--- src/rtl/inst_fetch_unit.sv ---
// Instruction fetch stage: owns the PC, handshakes with a variable-latency
// instruction memory, holds the fetched word for decode and applies redirects.
module inst_fetch_unit #(
    parameter logic [31:0] RESET_PC     = 32'h0000_0000,
    parameter int unsigned IMEM_TIMEOUT = 16,
    parameter logic [31:0] NOP_INST     = 32'h0000_0013
) (
    input  logic        clk,
    input  logic        rst,
    input  logic        PCSel,
    input  logic [31:0] alu_target,
    input  logic        inst_ack,
    output logic        imem_req,
    output logic [31:0] imem_addr,
    input  logic        imem_ready,
    input  logic [31:0] imem_rdata,
    output logic [31:0] pc,
    output logic [31:0] pc_plus4,
    output logic [31:0] inst,
    output logic        inst_valid,
    output logic        fault,
    output logic [1:0]  fault_code
);

    typedef enum logic [1:0] {
        IDLE,
        REQ,
        HOLD,
        FAULT
    } state_t;

    localparam int unsigned CW = (IMEM_TIMEOUT > 2) ? $clog2(IMEM_TIMEOUT) : 1;

    state_t        state, state_next;
    logic [31:0]   pc_q, pc_next;
    logic [31:0]   inst_q, inst_next;
    logic [1:0]    code_q, code_next;
    logic [CW-1:0] cnt, cnt_next;
    logic [31:0]   target;
    logic          timeout_hit;

    assign pc_plus4    = pc_q + 32'd4;
    // JALR semantics: bit 0 of the ALU target is always dropped
    assign target      = PCSel ? (alu_target & ~32'h0000_0001) : pc_plus4;
    assign timeout_hit = (IMEM_TIMEOUT != 0) && (cnt == CW'(IMEM_TIMEOUT - 1));

    always_ff @(posedge clk or posedge rst) begin
        if (rst) begin
            state  <= IDLE;
            pc_q   <= RESET_PC;
            inst_q <= NOP_INST;
            code_q <= 2'b00;
            cnt    <= '0;
        end else begin
            state  <= state_next;
            pc_q   <= pc_next;
            inst_q <= inst_next;
            code_q <= code_next;
            cnt    <= cnt_next;
        end
    end

    always_comb begin
        state_next = state;
        pc_next    = pc_q;
        inst_next  = inst_q;
        code_next  = code_q;
        cnt_next   = cnt;

        unique case (state)
            IDLE: begin
                state_next = REQ;
            end

            REQ: begin
                // A response on the timeout edge still wins over the fault
                if (imem_ready) begin
                    inst_next  = imem_rdata;
                    cnt_next   = '0;
                    state_next = HOLD;
                end else if (timeout_hit) begin
                    code_next  = 2'b01;
                    state_next = FAULT;
                end else if (IMEM_TIMEOUT != 0) begin
                    cnt_next = cnt + CW'(1);
                end
            end

            HOLD: begin
                if (inst_ack) begin
                    if (target[1]) begin
                        code_next  = 2'b10;
                        state_next = FAULT;
                    end else begin
                        pc_next    = target;
                        inst_next  = NOP_INST;
                        state_next = REQ;
                    end
                end
            end

            FAULT: begin
                state_next = FAULT;
            end

            default: begin
                state_next = IDLE;
            end
        endcase
    end

    // Outputs decode straight from the state so reset drops imem_req at once
    assign imem_req   = (state == REQ);
    assign imem_addr  = pc_q;
    assign pc         = pc_q;
    assign inst_valid = (state == HOLD);
    assign inst       = inst_valid ? inst_q : NOP_INST;
    assign fault      = (state == FAULT);
    assign fault_code = code_q;

endmodule

--- config.mk ---
export PLATFORM = ihp-sg13g2
export DESIGN_NAME = inst_fetch_unit
export DESIGN_NICKNAME = d
export VERILOG_FILES = /design/src/rtl/inst_fetch_unit.sv
export SDC_FILE = /design/constraint.sdc
export NUM_CORES = 1
export LEC_CHECK = 0
export BUFFER_PORTS_ARGS = -buffer_cell sg13g2_buf_2
export CAP_MARGIN = 20
export CORE_UTILIZATION = 55
export DETAILED_ROUTE_END_ITERATION = 10
export PLACE_DENSITY = 0.89
export SETUP_SLACK_MARGIN = 0.02
export SYNTH_ARGS = -nofsm -noshare
export SYNTH_HDL_FRONTEND = slang
export SYNTH_SLANG_ARGS = --single-unit
--- constraint.sdc ---
create_clock -name clk -period 2.6 [get_ports clk]
set_input_delay 0.13 -clock clk [delete_from_list [all_inputs] [get_ports clk]]
set_output_delay 0.13 -clock clk [all_outputs]
set_load 0.03 [all_outputs]
--- ihp-sg13g2_excerpts/config.mk ---
# Excerpt of ihp-sg13g2/config.mk
# A value set with ?= is a default, which the design's own settings replace.
export DONT_USE_CELLS += \
sg13g2_lgcp_1 \
sg13g2_sighold \
sg13g2_slgcp_1 \
sg13g2_dfrbp_2
export MIN_ROUTING_LAYER    ?= Metal2
export MAX_ROUTING_LAYER    ?= Metal5
--- ihp-sg13g2_excerpts/tech.lef ---
# Excerpt of ihp-sg13g2/lef/sg13g2_tech.lef
LAYER Metal2
  TYPE ROUTING ;
  DIRECTION VERTICAL ;
  PITCH 0.48 ;
  WIDTH 0.20 ;
END Metal2
LAYER Metal3
  TYPE ROUTING ;
  DIRECTION HORIZONTAL ;
  PITCH 0.42 ;
  WIDTH 0.20 ;
END Metal3
LAYER Metal4
  TYPE ROUTING ;
  DIRECTION VERTICAL ;
  PITCH 0.48 ;
  WIDTH 0.20 ;
END Metal4
LAYER Metal5
  TYPE ROUTING ;
  DIRECTION HORIZONTAL ;
  PITCH 0.42 ;
  WIDTH 0.20 ;
END Metal5
# Excerpt of ihp-sg13g2/lef/sg13g2_stdcell.lef
SITE CoreSite
  CLASS CORE ;
  SIZE 0.48 BY 3.78 ;
END CoreSite
--- ihp-sg13g2_excerpts/setRC.tcl ---
# Excerpt of ihp-sg13g2/setRC.tcl
# Resistance in kohm and capacitance in pF, per um of wire. Final timing uses extracted values instead.
set_layer_rc -layer Metal2 -resistance 2.53519E-03 -capacitance 1.69121E-04
set_layer_rc -layer Metal3 -resistance 1.54329E-03 -capacitance 1.82832E-04
set_layer_rc -layer Metal4 -resistance 6.31424E-04 -capacitance 1.66454E-04
set_layer_rc -layer Metal5 -resistance 6.84051E-04 -capacitance 8.57431E-05
set_wire_rc -signal -resistance 2.07259E-03 -capacitance 1.73072E-04
set_wire_rc -clock -resistance 2.48603E-03 -capacitance 1.44812E-04
--- ihp-sg13g2_excerpts/cells.lib ---
/* Parts of the Liberty data used for synthesis and timing (excerpt, values as in the source).
   Cells: for some kinds of gate, the type with the most instances after synthesis. It also covers
   part of the worst setup path after layout. Some of that path's arcs have their delay table, in
   full. Other cells, attributes and tables are omitted. */
/* ihp-sg13g2/lib/sg13g2_stdcell_typ_1p20V_25C.lib */
library (sg13g2_stdcell_typ_1p20V_25C) {
  delay_model : table_lookup;
  capacitive_load_unit (1,pf);
  leakage_power_unit : "1pW";
  time_unit : "1ns";
  voltage_unit : "1V";
  input_threshold_pct_fall : 50;
  input_threshold_pct_rise : 50;
  nom_temperature : 25;
  nom_voltage : 1.2;
  output_threshold_pct_fall : 50;
  output_threshold_pct_rise : 50;
  slew_lower_threshold_pct_fall : 20;
  slew_lower_threshold_pct_rise : 20;
  slew_upper_threshold_pct_fall : 80;
  slew_upper_threshold_pct_rise : 80;
  operating_conditions (sg13g2_stdcell_typ_1p20V_25C) {
    process : 1;
    temperature : 25;
    voltage : 1.2;
  }
  lu_table_template (TIMING_DELAY_7x7ds1) {
    variable_1 : input_net_transition;
    variable_2 : total_output_net_capacitance;
  }
  cell (sg13g2_buf_1) {
    area : 7.2576;
    cell_leakage_power : 110.317;
    pin (X) {
      direction : "output";
      function : "A";
    }
    pin (A) {
      direction : "input";
      capacitance : 0.00226339;
      rise_capacitance : 0.00229273;
      fall_capacitance : 0.00223405;
    }
  }
  cell (sg13g2_dfrbpq_1) {
    area : 48.9888;
    cell_leakage_power : 510.516;
    pin (Q) {
      direction : "output";
      function : "IQ";
      timing () {
        related_pin : "CLK";
        timing_sense : non_unate;
        timing_type : rising_edge;
        cell_rise (TIMING_DELAY_7x7ds1) {
          index_1 ("0.0186, 0.0966, 0.174, 0.3294, 0.6408, 1.263, 2.5074");
          index_2 ("0.001, 0.0234, 0.039, 0.0648, 0.108, 0.18, 0.3");
          values ( \
            "0.156312, 0.221556, 0.264872, 0.336742, 0.456284, 0.655461, 0.98727", \
            "0.193883, 0.259702, 0.303134, 0.374646, 0.494267, 0.693571, 1.02603", \
            "0.219552, 0.28525, 0.328671, 0.400172, 0.519756, 0.718981, 1.05283", \
            "0.258003, 0.323679, 0.367198, 0.438686, 0.558207, 0.75734, 1.0894", \
            "0.313349, 0.378983, 0.422406, 0.494019, 0.613563, 0.812697, 1.14462", \
            "0.389671, 0.455303, 0.498808, 0.570266, 0.689911, 0.889149, 1.22102", \
            "0.492522, 0.55849, 0.601935, 0.673454, 0.793027, 0.992345, 1.32417" \
          );
        }
      }
    }
    pin (CLK) {
      direction : "input";
      capacitance : 0.00276968;
      rise_capacitance : 0.00296935;
      fall_capacitance : 0.00253673;
    }
    pin (D) {
      direction : "input";
      capacitance : 0.00141962;
      rise_capacitance : 0.00140953;
      fall_capacitance : 0.00142972;
    }
    pin (RESET_B) {
      direction : "input";
      capacitance : 0.00508666;
      rise_capacitance : 0.00509659;
      fall_capacitance : 0.00507838;
    }
    ff (IQ,IQN) {
      clear : "RESET_B'";
      clocked_on : "CLK";
      next_state : "D";
    }
  }
  cell (sg13g2_inv_1) {
    area : 5.4432;
    cell_leakage_power : 63.0032;
    pin (Y) {
      direction : "output";
      function : "!(A)";
    }
    pin (A) {
      direction : "input";
      capacitance : 0.00286745;
      rise_capacitance : 0.0029192;
      fall_capacitance : 0.00281571;
    }
  }
  cell (sg13g2_nand3_1) {
    area : 9.072;
    cell_leakage_power : 87.1848;
    pin (Y) {
      direction : "output";
      function : "!(A*B*C)";
    }
    pin (A) {
      direction : "input";
      capacitance : 0.00287977;
      rise_capacitance : 0.00291574;
      fall_capacitance : 0.0028438;
    }
    pin (B) {
      direction : "input";
      capacitance : 0.00300949;
      rise_capacitance : 0.00311491;
      fall_capacitance : 0.00290407;
    }
    pin (C) {
      direction : "input";
      capacitance : 0.00297917;
      rise_capacitance : 0.00310025;
      fall_capacitance : 0.00285809;
    }
  }
  cell (sg13g2_nand4_1) {
    area : 10.8864;
    pin (Y) {
      direction : "output";
      function : "!(A*B*C*D)";
      timing () {
        related_pin : "C";
        timing_sense : negative_unate;
        timing_type : combinational;
        cell_fall (TIMING_DELAY_7x7ds1) {
          index_1 ("0.0186, 0.0966, 0.174, 0.3294, 0.6408, 1.263, 2.5074");
          index_2 ("0.001, 0.0234, 0.039, 0.0648, 0.108, 0.18, 0.3");
          values ( \
            "0.0791897, 0.257114, 0.379621, 0.581898, 0.920276, 1.48483, 2.42468", \
            "0.10484, 0.287102, 0.410026, 0.612881, 0.951772, 1.51633, 2.45636", \
            "0.122763, 0.31317, 0.436788, 0.639716, 0.978718, 1.5433, 2.48382", \
            "0.149237, 0.359991, 0.487556, 0.692292, 1.03187, 1.59691, 2.53813", \
            "0.184844, 0.43981, 0.57861, 0.793643, 1.13878, 1.70466, 2.64554", \
            "0.231357, 0.56474, 0.728882, 0.968928, 1.3381, 1.91894, 2.86522", \
            "0.305536, 0.750595, 0.96008, 1.24848, 1.67121, 2.30329, 3.28792" \
          );
        }
      }
    }
    pin (A) {
      direction : "input";
      capacitance : 0.00287103;
      rise_capacitance : 0.00290247;
      fall_capacitance : 0.00283958;
    }
    pin (B) {
      direction : "input";
      capacitance : 0.00301034;
      rise_capacitance : 0.00310698;
      fall_capacitance : 0.00291369;
    }
    pin (C) {
      direction : "input";
      capacitance : 0.00302907;
      rise_capacitance : 0.00313842;
      fall_capacitance : 0.00291972;
    }
    pin (D) {
      direction : "input";
      capacitance : 0.00299934;
      rise_capacitance : 0.00312127;
      fall_capacitance : 0.00287742;
    }
  }
  cell (sg13g2_o21ai_1) {
    area : 9.072;
    cell_leakage_power : 126.64;
    pin (Y) {
      direction : "output";
      function : "!((A1+A2)*B1)";
    }
    pin (A1) {
      direction : "input";
      capacitance : 0.00337155;
      rise_capacitance : 0.00346418;
      fall_capacitance : 0.00327892;
    }
    pin (A2) {
      direction : "input";
      capacitance : 0.0033406;
      rise_capacitance : 0.00352754;
      fall_capacitance : 0.00315366;
    }
    pin (B1) {
      direction : "input";
      capacitance : 0.00320963;
      rise_capacitance : 0.00329962;
      fall_capacitance : 0.00311964;
    }
  }
}
Cells and area after synthesis, for the excerpt's cell types:

Instances and area
* dfrbpq_1: count 70, area 3429.2 um^2
* o21ai_1: count 68, area 616.9 um^2
* buf_1: count 61, area 442.7 um^2
* nand3_1: count 55, area 499.0 um^2
* inv_1: count 55, area 299.4 um^2
* nand4_1: count 17, area 185.1 um^2
* types not in the excerpt (27): count 259, area 2889.7 um^2
* all cells: count 585, area 8361.9 um^2

Worst setup path after layout, arc by arc:

Extracted parasitics: loads include the wires, and delays are computed at the effective capacitance, not at the whole load.

* path kind: register -> output
* clock arrival at the launching flip-flop: 0.3291 ns

Arcs
* dfrbpq_1: arc CLK->Q, edge in and out rise->rise, wire delay to the input 0.0000 ns, input transition 0.0324 ns, fanout 8, load capacitance 0.0411 pF, arc delay 0.2769 ns, output arrival 0.6060 ns
* and4_2: arc B->X, edge in and out rise->rise, wire delay to the input 0.0007 ns, input transition 0.1714 ns, fanout 4, load capacitance 0.0149 pF, arc delay 0.2426 ns, output arrival 0.8493 ns
* nand4_1: arc C->Y, edge in and out rise->fall, wire delay to the input 0.0001 ns, input transition 0.0645 ns, fanout 7, load capacitance 0.0440 pF, arc delay 0.4364 ns, output arrival 1.2859 ns
* buf_1: arc A->X, edge in and out fall->fall, wire delay to the input 0.0010 ns, input transition 0.4981 ns, fanout 8, load capacitance 0.0349 pF, arc delay 0.2433 ns, output arrival 1.5303 ns
* nor4_2: arc A->Y, edge in and out fall->rise, wire delay to the input 0.0004 ns, input transition 0.1178 ns, fanout 2, load capacitance 0.0112 pF, arc delay 0.2026 ns, output arrival 1.7332 ns
* xnor2_1: arc B->Y, edge in and out rise->rise, wire delay to the input 0.0002 ns, input transition 0.1754 ns, fanout 1, load capacitance 0.0040 pF, arc delay 0.1313 ns, output arrival 1.8646 ns
* buf_2: arc A->X, edge in and out rise->rise, wire delay to the input 0.0000 ns, input transition 0.0875 ns, fanout 1, load capacitance 0.0331 pF, arc delay 0.1388 ns, output arrival 2.0034 ns

* data arrival time: 2.0038 ns
* required time: 2.4700 ns
* setup slack: 0.4662 ns

==> flow_summary.toml <==
[status]
outcome = "finished with violations"
violations = "max-fanout violations"

[floorplanning]
io_pins = 202
die_h_um = 158
fp-row-count = 32
die_area_mm2 = 0.0251
dieWidth_um = 158
start_util = 0.563
taps = 0
core_area_mm2 = 0.0149

[drt]
wl_per_cell_um = 27.7
routed_via_density = 6.23
totalWireLength_um = 22800
drt_pass1_iterations = 4
drc = 0
drt_iter0_markers = 469
postRouteAntennaNets = 0
num_vias = 5116

[setup_path]
startpoint_type = "flop"
worstRegToRegCells = 5
path_cells = "and4_2 > nand4_1 > buf_1 > nor4_2 > xnor2_1 > buf_2"
crit_end = "pc_plus4[30]"
cp_num_cells = 6
slowest_stage = "nand4_1"
arrival_ns = 2.00
r2r-start = "imem_addr[15]$_DFFE_PP0P_"
critical_path.max_fanout = 8
cp_num_buf_inv = 2
crit_family = "simple AND/OR/NAND/NOR gates"
r2r-end = "imem_addr[29]$_DFFE_PP0P_"
startpoint = "imem_addr[15]$_DFFE_PP0P_"
end_kind = "output port"
ff2ff_setup_slack_ns = 0.94
cpPeakStageDelay_ns = 0.44
crit_type = "flop to output port"
cp.required_ns = 2.47

[grt]
grt_usage = 0.121
grt_max_degree = 17
grt_pass1_wl_um = 34500
antenna_found_initial = 0
grt_pass1_vias = 4926
gr-total-overflow = 0

[logic_synthesis]
yosys_warnings = 1
syn_avg_cell_area_um2 = 14.3
synthSimpleGateAreaFrac = 0.253
netlist.top_cell.by_area = "dfrbpq_1"
syn-cell-area_mm2 = 0.00836
synth_top_cell_area_share = 0.410
synth-compound-area-share = 0.132
synth_mux_area_frac = 0.0108
yosysUniqueCellTypes = 33
yosysSeqAreaShare = 0.410
synthTopCellsByArea = "dfrbpq_1, o21ai_1, nand3_1, buf_1, xnor2_1"
synthCells = 585
ys_ff_latch = 70
yosys.area_share.xor_xnor = 0.0503
synth_comb_area_leader = "simple AND/OR/NAND/NOR gates"

[timing]
max_slew_margin = 0.801
setup_ws_ns = 0.466
setup_viol = 0
period_needed_ns = 2.13
finalCritPeriodShare = 0.821
tightest_slew_ns = 0.498
drv_fanout = 1
drv_slew = 0
finalSetupTns_ns = 0
rsz0062_at_grt = "false"
worst_clock_skew_ns = 0.00529
hold_viol = 0
clock.fmax_ghz = 0.469

[job]
maxCapViolCount = 0

[layout]
nets = 882
mostFrequentLayoutCells = "buf_2, dfrbpq_1, o21ai_1"
drive_gt1_frac = 0.267
diodes = 0
area_growth_pct = 29.0
fillers = 641
final_common_cell = "buf_2"

[clock_tree]
clkTransAtPathRegs_ns = 0.03
cts_root_buffer = "buf_4"
cts_resized = 0
cts.sinks = 70
cts_max_path_buffers = 2
numCtsBuffers = 17
htree_levels = 4
clk_latency_ns = 0.33
cts_tree = "done"

[placed_design]
place_ws_ns = 0.818
place_congestion = 0.593
numPortBuffers = 194
dpl.hpwl_um = 16700

[power_and_ir_drop]
p_int_mw = 1.96
p_comb_frac = 0.058
powerDensity_mw_per_mm2 = 216
p_sw_mw = 0.368
p_seq_frac = 0.608
p_sw_frac = 0.158
fin_total_pwr_mw = 2.33
p_leak_nw = 342
ir_worst_vdd_v = 0.00594
p_clk_frac = 0.334

[min_path]
hp-class = "input pin to flop"
==> worst min path at each step <==
stage	startpoint	to	slack, ns	depth (start not counted)
6_report	alu_target[5]	imem_addr[5]$_DFFE_PP0P_	0.02	3
5_1_grt	alu_target[5]	imem_addr[5]$_DFFE_PP0P_	0.01	3
4_1_cts	alu_target[5]	imem_addr[5]$_DFFE_PP0P_	0.01	3
3_5_place_dp	inst_q[21]$_DFFE_PP0P_	inst_q[21]$_DFFE_PP0P_	0.28	2
3_3_place_gp	inst_q[25]$_DFFE_PP0P_	inst_q[25]$_DFFE_PP0P_	0.28	2
2_1_floorplan	imem_rdata[0]	inst_q[0]$_DFFE_PP1P_	0.21	1
==> cell families (layout without fill, tap and decap cells) <==
| group | after synthesis | after routing |
|---|---|---|
| XOR/XNOR | 29 | 29 |
| AO/OA/AOI/OAI | 111 | 111 |
| multiplexers | 5 | 5 |
| other | 1 | 6 |
| AND/OR/NAND/NOR | 221 | 221 |
| flip-flops | 70 | 70 |
| buffers and inverters | 148 | 379 |
==> state kept, by name (all words and copies together) (netlist names) <==
| register | flops |
|---|---|
| fault_code | 2 |
| inst_q | 32 |
| imem_addr | 30 |
| cnt | 4 |
| state | 2 |
==> cell type report <==
cell class / instances / area, um^2 / area share
Timing Repair Buffer: 297 / 2830 / 0.263
Tie cell: 6 / 43.5 / 0.00404
Multi-Input combinational cell: 366 / 3740 / 0.346
Inverter: 55 / 299 / 0.0277
Clock inverter: 10 / 54.4 / 0.00505
Clock buffer: 17 / 392 / 0.0363
Sequential cell: 70 / 3430 / 0.318
==> layer usage <==
layer   wire length [um]  track usage  share of wire
Metal2             11100        0.306           0.49
Metal3             10200        0.181           0.45
Metal5                11            0        0.00048
Metal4              1530       0.0126          0.067
==> through the flow <==
stage	area (um^2)	std cells	hold WS, ns	util
after floorplan	8400	590	0.211	-
after global placement	9750	758	0.277	0.656
after detailed placement	9750	758	0.281	0.656
after CTS	10800	820	0.0138	0.725
after global routing	10800	821	0.0130	0.726
final	10800	821	0.0238	0.726
==> power groups by stage <==
stage | sequential (mW) | clock, mW | combinational (mW)
finish | 1.41 | 0.777 | 0.135
global route | 1.41 | 0.836 | 0.146
CTS | 1.41 | 0.786 | 0.128
detailed placement | 1.43 | 0 | 0.0967
global placement | 1.43 | 0 | 0.0941
floorplan | 1.43 | 0 | 0.0481
==> worst min-delay path, delay by kind of cell <==
| family | cells | cell delay [ns] |
|---|---|---|
| AOI/OAI and AO/OA | 2 | 0.14 |
| buffers and inverters | 1 | 0.06 |
==> timing repair <==
item | in CTS | in global routing
setup buffers | 0 | 0
endpoints found under the hold margin | 35 | 1
hold buffers | 35 | 1
==> synthesized netlist by cell type, drive strengths merged <==
library cell and n:
a21o 7, a21oi 10, a221oi 8, a22oi 18, and2 36, and3 3
and4 10, buf 93, dfrbpq 70, inv 55, mux2 5, nand2 24
nand2b 11, nand3 55, nand3b 2, nand4 17, nor2 32, nor2b 4
nor3 8, nor4 9, o21ai 68, or2 3, or4 7, tielo 1
xnor2 23, xor2 6
(Power assumes the default switching activity.)
